File: src/rtl/regfile_wb_pkg.sv
// regfile_wb_pkg: shared defaults and sizing helpers for the write-back controller.
package regfile_wb_pkg;
  localparam int ADDR_W_DEF = 4;
  localparam int NUM_PORTS_DEF = 2;
  localparam int MAX_REGS = 256;
  function automatic int num_regs(input int aw);
    return 1 << aw;
  endfunction
  function automatic int popcount(input logic [MAX_REGS-1:0] v);
    int c;
    c = 0;
    for (int i = 0; i < MAX_REGS; i++) c = c + int'(v[i]);
    return c;
  endfunction
endpackage

File: src/rtl/regfile_wb_ctrl_onehot_dec.sv
// onehot_dec: index to one-hot decoder, all-zero when disabled.
module onehot_dec
  import regfile_wb_pkg::*;
#(
  parameter int ADDR_W = ADDR_W_DEF,
  localparam int NUM_REGS = num_regs(ADDR_W)
) (
  input  logic [ADDR_W-1:0]   idx,
  input  logic                en,
  output logic [NUM_REGS-1:0] onehot
);
  assign onehot = en ? NUM_REGS'(1) << idx : '0;
endmodule

File: src/rtl/regfile_wb_ctrl.sv
// regfile_wb_ctrl: prioritised write-back wordline decode plus WAW busy scoreboard.
module regfile_wb_ctrl
  import regfile_wb_pkg::*;
#(
  parameter int ADDR_W = ADDR_W_DEF,
  parameter int NUM_PORTS = NUM_PORTS_DEF,
  parameter int ZERO_RO = 1,
  localparam int NUM_REGS = num_regs(ADDR_W)
) (
  input  logic                          clk,
  input  logic                          rst,
  input  logic                          iss_valid,
  input  logic [ADDR_W-1:0]             iss_rd,
  output logic                          iss_ready,
  input  logic [NUM_PORTS-1:0]          wb_en,
  input  logic [NUM_PORTS*ADDR_W-1:0]   wb_rd,
  input  logic                          flush,
  output logic [NUM_PORTS*NUM_REGS-1:0] wordline,
  output logic [NUM_REGS-1:0]           busy,
  output logic [ADDR_W:0]               pending,
  output logic                          wb_conflict
);
  logic [ADDR_W-1:0] rd [NUM_PORTS];
  logic [NUM_PORTS-1:0] valid, drop;
  logic [NUM_PORTS*NUM_REGS-1:0] dec;
  logic [NUM_REGS-1:0] clr, set, busy_n;
  logic zero_iss;

  genvar g;
  generate
    for (g = 0; g < NUM_PORTS; g++) begin : g_port
      assign rd[g] = wb_rd[g*ADDR_W +: ADDR_W];
      onehot_dec #(.ADDR_W(ADDR_W)) u_dec (
        .idx(rd[g]),
        .en(valid[g] && !drop[g]),
        .onehot(dec[g*NUM_REGS +: NUM_REGS])
      );
    end
  endgenerate

  // A port loses to any lower-indexed valid port aimed at the same register.
  always_comb begin
    valid = '0;
    drop = '0;
    clr = '0;
    for (int p = 0; p < NUM_PORTS; p++)
      valid[p] = wb_en[p] && !flush && !(ZERO_RO != 0 && rd[p] == '0);
    for (int p = 0; p < NUM_PORTS; p++)
      for (int q = 0; q < NUM_PORTS; q++)
        if (q < p && valid[p] && valid[q] && rd[q] == rd[p]) drop[p] = 1'b1;
    for (int p = 0; p < NUM_PORTS; p++) clr = clr | dec[p*NUM_REGS +: NUM_REGS];
  end

  assign zero_iss = ZERO_RO != 0 && iss_rd == '0;
  assign iss_ready = !flush && (!busy[iss_rd] || zero_iss);
  assign set = (iss_valid && iss_ready && !zero_iss) ? NUM_REGS'(1) << iss_rd : '0;
  assign busy_n = flush ? '0 : (busy & ~clr) | set;

  always_ff @(posedge clk or posedge rst) begin
    if (rst) begin
      wordline <= '0;
      busy <= '0;
      pending <= '0;
      wb_conflict <= 1'b0;
    end else begin
      wordline <= dec;
      busy <= busy_n;
      pending <= (ADDR_W+1)'(popcount(MAX_REGS'(busy_n)));
      wb_conflict <= |drop;
    end
  end
endmodule

File: config.mk
export PLATFORM = asap7
export DESIGN_NAME = regfile_wb_ctrl
export DESIGN_NICKNAME = d
export VERILOG_FILES = /design/src/rtl/regfile_wb_pkg.sv /design/src/rtl/regfile_wb_ctrl_onehot_dec.sv /design/src/rtl/regfile_wb_ctrl.sv
export SDC_FILE = /design/constraint.sdc
export NUM_CORES = 1
export LEC_CHECK = 0
export BUFFER_PORTS_ARGS = -buffer_cell BUFx4_ASAP7_75t_R
export CAP_MARGIN = 0
export CORE_ASPECT_RATIO = 2
export CORE_MARGIN = 2
export CORE_UTILIZATION = 60
export CORNER = WC
export DETAILED_ROUTE_END_ITERATION = 10
export GPL_TIMING_DRIVEN = 0
export PLACE_DENSITY = 0.84
export SLEW_MARGIN = 25
export SYNTH_ARGS = -nofsm -noshare
export SYNTH_HDL_FRONTEND = slang
export SYNTH_SLANG_ARGS = --single-unit
File: constraint.sdc
# times in ps, capacitances in fF
create_clock -name clk -period 3080 [get_ports clk]
set_clock_uncertainty 20 [all_clocks]
set_input_delay 616 -clock clk [delete_from_list [all_inputs] [get_ports clk]]
set_output_delay 616 -clock clk [all_outputs]
set_load 0.5 [all_outputs]
==> results of run 1 <==
-- layer usage --
metal / GRT usage (%) / up-vias
M6: 0 / 0
M3: 18.8 / 274
M7: 0 / -
M5: 3.54 / 0
M4: 2.59 / 77
M1: - / 1228
M2: 11.8 / 1778
-- cells in the mapped netlist (3+ instances only) --
master / n / area, µm²
AND5x1: 5 / 0.583
AO21x1: 5 / 0.437
DFFASRHQNx1: 52 / 19.7
OA33x2: 12 / 1.75
BUFx2: 9 / 0.656
MAJx2: 4 / 0.525
INVx1: 80 / 3.50
OA211x2: 8 / 0.933
NAND2x1: 9 / 0.787
OR5x1: 3 / 0.350
OA21x2: 4 / 0.408
AND3x1: 8 / 0.700
BUFx3: 8 / 0.700
AOI21x1: 3 / 0.350
NOR2x1: 24 / 2.10
OR2x2: 8 / 0.700
AND2x2: 20 / 1.75
XNOR2x2: 9 / 1.44
OR3x1: 4 / 0.350
AND4x1: 10 / 1.02
FAx1: 8 / 1.63
OR4x1: 9 / 0.919
-- cells by family (layout without fill, tap and decap cells) --
logic type	count (synthesis)	count (layout)	share of synthesized area, %
other	2	54	0.196
AO/OA/AOI/OAI	40	40	11.9
flip-flops	52	52	44.2
adder cells (fa/ha/maj)	12	12	4.83
buffers and inverters	101	174	12.1
XOR/XNOR	12	12	4.38
AND/OR/NAND/NOR	106	106	22.5
-- where the power goes --
part           leakage (nW)  internal, W  switching (W)
Clock                  15.0   0.00000362     0.00000489
Combinational           606   0.00000203     0.00000289
Sequential             94.1   0.00000879   0.0000000680
-- worst max-delay path, cell delays in order --
cell	delay, ps
BUFx4	40
BUFx2	52
NAND2x1	45
NOR2x1	28
OR3x1	47
OR5x1	89
OA33x2	76
XOR2x2	54
XNOR2x2	51
AND2x2	33
FAx1	148
INVx1	31
FAx1	62
INVx1	29
FAx1	103
OR2x2	55
AO21x1	40
INVx1	24
FAx1	38
XNOR2x2	54
XNOR2x2	55
XNOR2x2	45
-- sequential cells by signal (all words and copies together), names as in the netlist --
name and flops:
wb_conflict 1, pending 5, busy 16, wordline 30
-- metrics by stage --
| step | setup WS [ps] | hold slack (ps) |
|---|---|---|
| CTS | 1306 | 88.3 |
| floorplan | 1361 | 83.2 |
| global route | 1270 | 92.3 |
| finish | 1297 | 89.0 |
| detailed placement | 1215 | 88.8 |
| global placement | 1228 | 87.3 |
-- worst max path at each step --
| stage | endpoint | slack (ps) | cells past startpoint |
|---|---|---|---|
| after global placement | pending[2]$_DFF_PP0_ | 1228 | 22 |
| after floorplan | pending[2]$_DFF_PP0_ | 1361 | 20 |
| after detailed placement | pending[2]$_DFF_PP0_ | 1215 | 22 |
| final | pending[2]$_DFF_PP0_ | 1297 | 22 |
| after global routing | pending[2]$_DFF_PP0_ | 1270 | 22 |
| after CTS | pending[2]$_DFF_PP0_ | 1306 | 22 |
-- cell type report --
type                       instances  area, µm²
buffer                            19       1.76
inverter                          82       3.67
fill                             359       13.9
sequential                        52       19.7
timing repair buffer              65       6.93
multi-input combinational        170       19.4
clock buffer                       6      0.714
clock inverter                     2      0.160
tap                               88       2.57
tie                               54       2.36
==> results.cfg, run 1 <==
[outcome]
outcome = completed

[route]
vias = 3357
detail_route.wl_per_cell_um = 1.89
drt-m2-wl_um = 248
drt_iter0_drc = 66
drt_wl_total_um = 1020
top_layer = M5
drc = 0
route.m3.wl_um = 596
dr_wl_m4_um = 106
viasPerCell = 6.24
drt_pass1_iterations = 4
final_antenna_net_count = 0

[worst_setup_path]
start_kind = primary input
r2r_cells = 20
arrival_ps = 1821
path_class = primary input to flop
crit_required_ps = 3118
rr_endpoint = pending[2]$_DFF_PP0_
r2r_slack_ps = 1818
worstPathMaxFanout = 10
r2r-start = busy[10]$_DFF_PP0_
end_kind = flop
crit_start = iss_rd[1]

[cells_and_area]
layout_common_cells = 79 x INVx1, 68 x BUFx4, 52 x DFFASRHQNx1, 52 x TIEHIx1, 24 x NOR2x1
drive_gt1_share_pct = 37.6
fin_area_um2 = 57.3
final_cells = 538
final_common_cell = INVx1
antenna_cells = 0
area_growth_pct = 28.4
finalNetCount = 475
utilization_pct = 80.5

[floorplanning]
start_util_pct = 62.7
dieArea_um2 = 164
die_h_um = 16.2
rows = 44
die_w_um = 10.1
core-area_um2 = 71.2
io_pins = 73

[worst_hold_path]
holdCritPathClass = flop to flop
hold_depth = 2
min-delay-start = busy[0]$_DFF_PP0_
worstHoldEndpoint = busy[0]$_DFF_PP0_

[logic_synthesis]
syn_inst = 325
synthArstFlopShare_pct = 100
syn_area_um2 = 44.6
yosys_warnings = 1
seq_area_frac_synth_pct = 44.2
netlist-cell-type-count = 42
ys_seq_elements = 52
synth_area_per_cell_um2 = 0.137
ys.flop_type = DFFASRHQNx1

[clocking]
cts_resized = 0
path_clk_slew_ps = 44
cts.sinks = 52
clockRootBuffer = BUFx4
cts_tree = built
ctsHoldBuffers = 0
htreeDepth = 2
cts.path.max_buffers = 2
clock_latency_ps = 86
cts_buffers = 5
post-cts-setup-buffers = 0

[grt]
grt_start_max_net_pins = 26
grt_pass1_vias = 3136
grt.overflow.total = 0
grtUsageTotal_pct = 7.68
grt_pass1_wl_um = 1590

[timing]
rsz0062_at_grt = false
drv_slew = 0
setup_tns_ps = 0
tightest_slew_ps = 205
period_needed_ps = 1783
fin_crit_sh_pct = 57.9
hold_viol = 0
slew-limit-headroom_pct = 36.0
setup_viol = 0
fmax_mhz = 561

[placement]
gp_congestion = 0.611
dp_cells = 530
port_buffers = 63
dp_hpwl_um = 893
post_dp_cell_area_um2 = 56.4

[pwr]
power_density_nw_per_um2 = 401
total_power_w = 0.0000230
ir_drop_mv = 0.149
leakage_nw = 715

[job]
drv_cap = 0
Power figures use the tool's default switching activity.
==> inputs of run 2 (changes only) <==
Settings changed: ABC_AREA from default to 1, CORE_UTILIZATION 60 to 57, PLACE_DENSITY 0.84 to 0.79.
Clock period 3080 ps to 1720 ps, I/O delays scaled along.
==> results.cfg, run 2 <==
[cells_and_area]
antenna_cells = 0
top_regs = wordline (30), busy (16), pending (5)
layout_common_cells = 102 x INVx1, 68 x BUFx4, 52 x DFFASRHQNx1, 52 x TIEHIx1, 29 x AOI21x1
regMostFlops = wordline
final_cells = 613
area_growth_pct = 25.3
regArea_um2 = 19.7
nFillCells = 482
final_common_cell = INVx1
drive_gt1_share_pct = 26.9
finalNetCount = 542
multi_input_area_um2 = 24.3
largest_reg_flops = 30

[worst_setup_path]
worstPathMaxFanout = 10
arrival_ps = 1369
start_kind = primary input
path_class = primary input to flop
end_kind = flop
crit_required_ps = 1758

[placement]
port_buffers = 63
gp_congestion = 0.560
dp_cells = 605
dp_hpwl_um = 996

[clocking]
cts.path.max_buffers = 2
post-cts-setup-buffers = 0
clockRootBuffer = BUFx4
ctsHoldBuffers = 0
clock_latency_ps = 85
cts_resized = 0
cts_buffers = 5
cts_tree = built
htreeDepth = 2
cts.sinks = 52
path_clk_slew_ps = 43

[timing]
period_needed_ps = 1331
fmax_mhz = 751
fin_crit_sh_pct = 77.4
rsz0062_at_grt = false
hold_viol = 0
slew-limit-headroom_pct = 50.0
drv_slew = 0
setup_tns_ps = 0
tightest_slew_ps = 160
setup_viol = 0

[floorplanning]
dieArea_um2 = 185
start_util_pct = 59.4
die_h_um = 17.3
core-area_um2 = 85.4
rows = 48
io_pins = 73
die_w_um = 10.7

[logic_synthesis]
synth.top_cell.area_share_pct = 38.9
netlist-cell-type-count = 36
yosysMostFrequentCell = INVx1
ys.flop_type = DFFASRHQNx1
syn_inst = 392
synth_common_cells = 103 x INVx1, 52 x DFFASRHQNx1, 29 x AOI21x1
seq_area_frac_synth_pct = 38.9
ys_seq_elements = 52
synthArstFlopShare_pct = 100
synth_largest_area_cell = DFFASRHQNx1
synth_area_leaders = DFFASRHQNx1 39%, INVx1 8.9%, AOI21x1 6.7%, OAI21x1 4.8%, NAND2x1 4.3%
synth_area_per_cell_um2 = 0.129
syn_area_um2 = 50.7
yosys_warnings = 1

[route]
drt_pass1_iterations = 4
detail_route.wl_per_cell_um = 1.83
drc = 0
dr_wl_m4_um = 80
drt_wl_total_um = 1120
drt_iter0_drc = 72
route.m3.wl_um = 689
final_antenna_net_count = 0
viasPerCell = 5.76
drt-m2-wl_um = 306
vias = 3529

[job]
drv_cap = 0

[grt]
grtUsageTotal_pct = 7.53
grt.overflow.total = 0
grt_start_max_net_pins = 25
grt_pass1_wl_um = 1740
grt_pass1_vias = 3397

[outcome]
outcome = completed

[pwr]
power_density_nw_per_um2 = 662
leakage_nw = 783
ir_drop_mv = 0.262

[worst_hold_path]
holdCritPathClass = flop to flop
==> run 2: cells by family (layout without fill, tap and decap cells) <==
group	after synthesis	after routing	share of synthesized area [%]
simple gates	138	138	27.9
buf+inv	122	195	13.0
flops	52	52	38.9
xor+xnor	11	11	3.51
other cells	2	54	0.173
compound gates	58	58	13.0
fa+ha+maj	9	9	3.48
==> run 2: through the flow <==
step	total power [W]	area (µm²)	setup WS, ps	util [%]	hold slack [ps]
after global placement	0.0000272	62.2	294	72.8	86.4
after detailed placement	0.0000275	62.7	291	73.4	90.2
final	0.0000420	63.5	389	74.4	89.6
after global routing	0.0000435	63.5	329	74.4	94.5
after floorplan	0.0000247	53.0	414	-	80.6
after CTS	0.0000421	63.5	382	74.4	90.5
==> run 2: critical path, stage by stage <==
cell     delay [ps]
BUFx4            36
INVx1            34
NOR2x2           45
AO21x2           54
NAND2x2          25
NAND2x2          22
NOR2x1           50
INVx1            39
NOR2x1           27
OR3x1            33
AOI21x1          27
FAx1            141
INVx1            32
FAx1             62
INVx1            30
FAx1             64
INVx1            30
FAx1             83
INVx1            31
NAND2x1          21
INVx1            25
FAx1             42
INVx1            28
AND3x1           40
==> run 2: routing by layer <==
metal	global-route usage (%)	up-vias	part of all wire [%]
M7	0	-	0
M3	19.0	179	61
M2	12.0	1943	27
M1	-	1358	-
M6	0	0	0
M4	2.16	49	7.1
M5	2.56	0	4.1
==> run 2: report_power, final <==
| part | total [W] | leakage (nW) | switching, W | internal (W) |
|---|---|---|---|---|
| clock network | 0.0000150 | 13.9 | 0.00000862 | 0.00000634 |
| registers | 0.0000161 | 94.2 | 0.000000180 | 0.0000159 |
| logic | 0.0000109 | 675 | 0.00000634 | 0.00000392 |
| total | 0.0000420 | 783 | 0.0000151 | 0.0000261 |
==> run 2: cell type report <==
type                       instances  area share [%]
buffer                            13            2.52
multi-input combinational        216            38.2
timing repair buffer              65            10.9
inverter                         109            7.90
clock inverter                     1           0.138
tie                               54            3.72
sequential                        52            31.0
tap                               96            4.41
clock buffer                       7            1.19
==> run 2: path summary, 6_finish.rpt <==
check	from	depth (start not counted)	slack [ps]	to
max in group asynchronous	rst	3	1330	busy[9]$_DFF_PP0_
min	busy[0]$_DFF_PP0_	1	90	busy[0]$_DFF_PP0_
min in group asynchronous	rst	2	260	pending[2]$_DFF_PP0_
max	wb_rd[3]	24	389	pending[4]$_DFF_PP0_
min reg2reg	busy[0]$_DFF_PP0_	1	90	busy[0]$_DFF_PP0_
max reg2reg	busy[2]$_DFF_PP0_	22	628	pending[4]$_DFF_PP0_
==> inputs of run 3 (changes only) <==
Settings changed: ABC_AREA 1 to 0, CORE_UTILIZATION 57 to 50, PLACE_DENSITY 0.79 to 0.75.
Clock period 1720 ps to 1210 ps, I/O delays scaled along.
==> results.cfg, run 3 (synthesis results as in run 1) <==
[outcome]
outcome = complete, but fails checks
violations = negative setup slack

[floorplanning]
die_h_um = 17.4
dieArea_um2 = 185
die_w_um = 10.7
start_util_pct = 52.3
rows = 48
core-area_um2 = 85.4
io_pins = 73

[worst_setup_path]
end_kind = flop
path_cells = BUFx12f > BUFx12f > BUFx2 > OA211x2 > OR3x1 > OR5x1 > OA33x2 > XOR2x2 > XNOR2x2 > AND2x4 > FAx1 > INVx1 > FAx1 > INVx1 > FAx1 > OR2x2 > AO21x1 > INVx1 > FAx1 > XNOR2x2 > XNOR2x2 > XNOR2x2
start_kind = primary input
slowest_delay_ps = 92
worstPathMaxFanout = 5
arrival_ps = 1313
r2r_slack_ps = 29
path_class = primary input to flop
crit_required_ps = 1248
slowest_stage = FAx1

[placement]
dp_hpwl_um = 908
dp_cells = 538
gp_congestion = 0.583
port_buffers = 63
post_dp_cell_area_um2 = 57.1

[route]
final_antenna_net_count = 0
drc = 0
vias = 3405
drt_pass1_iterations = 4
viasPerCell = 5.90
drt_iter0_drc = 64
detail_route.wl_per_cell_um = 1.85
drt_wl_total_um = 1070

[pwr]
pwr-share-seq_pct = 38.2
power_density_nw_per_um2 = 966
combPwrFrac_pct = 26.3
cellInternalPower_w = 0.0000379
p_sw_share_pct = 34.7
power_frac_clock_pct = 35.6
switchingPower_w = 0.0000206
leakage_nw = 793
ir_drop_mv = 0.361

[clocking]
cts.sinks = 52
clockRootBuffer = BUFx4
cts.path.max_buffers = 2
htreeDepth = 2
path_clk_slew_ps = 42
clock_latency_ps = 85
cts_tree = built
cts_buffers = 5

[cells_and_area]
final_common_cell = INVx1
regArea_um2 = 19.7
nFillCells = 475
drive_gt1_share_pct = 43.2
utilization_pct = 71.9
largest_reg_flops = 30
final_cells = 577
antenna_cells = 0
top_regs = wordline (30), busy (16), pending (5)
fin_area_um2 = 61.4
finalNetCount = 506
area_growth_pct = 37.6
multi_input_area_um2 = 19.9
regMostFlops = wordline
layout_common_cells = 77 x INVx1, 65 x BUFx4, 52 x DFFASRHQNx1, 52 x TIEHIx1, 34 x BUFx2

[grt]
grtUsageTotal_pct = 7.02
grt_start_max_net_pins = 26
grt_pass1_wl_um = 1630
grt.overflow.total = 0
grt_pass1_vias = 3244

[timing]
tightest_slew_ps = 161
period_needed_ps = 1275
setup_viol = 3
slew-limit-headroom_pct = 49.6
fmax_mhz = 784
setup_slack_ps = -64.9
hold_viol = 0
rsz0062_at_grt = true
fin_crit_sh_pct = 105
drv_slew = 0

[job]
drv_cap = 0

[worst_hold_path]
holdCritPathClass = flop to flop
-- run 3: cell count changes in the layout (fill, tap and decap cells not counted), moves of 12 or more --
cell and delta:
OR3x1 -17, OAI21x1 -20, NAND2x1 -17, BUFx2 +29, OA33x2 +12, AOI21x1 -26, INVx1 -25
-- run 3: area by class of cell --
type | count | share of cell area, %
Timing Repair Buffer | 96 | 15.7
Sequential cell | 52 | 32.1
Clock inverter | 2 | 0.285
Buffer | 19 | 3.68
Multi-Input combinational cell | 170 | 32.4
Inverter | 82 | 6.27
Tap cell | 96 | 4.56
Tie cell | 54 | 3.85
Clock buffer | 6 | 1.12
-- run 3: worst paths after layout --
path / startpoint / endpoint / depth (start not counted)
worst max-delay path: iss_rd[1] / pending[2]$_DFF_PP0_ / 22
worst min-delay path: busy[0]$_DFF_PP0_ / busy[0]$_DFF_PP0_ / 2
worst max register to register: busy[7]$_DFF_PP0_ / pending[2]$_DFF_PP0_ / 21
worst min register to register: busy[0]$_DFF_PP0_ / busy[0]$_DFF_PP0_ / 2
max in group asynchronous: rst / wordline[12]$_DFF_PP0_ / 3
min in group asynchronous: rst / wordline[2]$_DFF_PP0_ / 2
-- run 3: what timing repair did --
action                     4_1_cts  5_1_grt
pin swaps                       20       24
gates resized for setup         23        3
hold buffers                     0        0
setup endpoints to repair        4        4
setup buffers                   23        8
-- run 3: metrics by stage --
step | hold slack [ps] | total power (W) | setup TNS, ps | setup slack (ps)
2_1_floorplan | 83.2 | 0.0000328 | -270 | -110
3_3_place_gp | 86.4 | 0.0000361 | -920 | -271
3_5_place_dp | 87.2 | 0.0000367 | -940 | -272
4_1_cts | 86.8 | 0.0000587 | -160 | -79.9
5_1_grt | 88.5 | 0.0000612 | -233 | -102
6_report | 87.1 | 0.0000593 | -122 | -64.9
-- run 3: power by group through the flow --
| stage | combinational (W) | clock (W) | sequential [W] |
|---|---|---|---|
| CTS | 0.0000148 | 0.0000212 | 0.0000227 |
| global route | 0.0000162 | 0.0000223 | 0.0000227 |
| global placement | 0.0000127 | 0 | 0.0000234 |
| finish | 0.0000156 | 0.0000211 | 0.0000226 |
| floorplan | 0.00000937 | 0 | 0.0000234 |
| detailed placement | 0.0000133 | 0 | 0.0000234 |
-- run 3: critical path: cells and delay by family --
family / cells / cell delay, ps
xor gates and xnor gates: 5 / 258
and+or+nand+nor: 4 / 183
adders and majority gates: 4 / 292
buffers and inverters: 6 / 169
AOI/OAI and AO/OA: 3 / 163
-- run 3: metal layers --
layer,wire length (µm),vias up,GRT usage [%]
M5,54,0,2.76
M2,273,1849,10.3
M4,83,55,2.07
M6,0,0,0
M1,-,1290,-
M3,656,211,18.1
M7,0,-,0
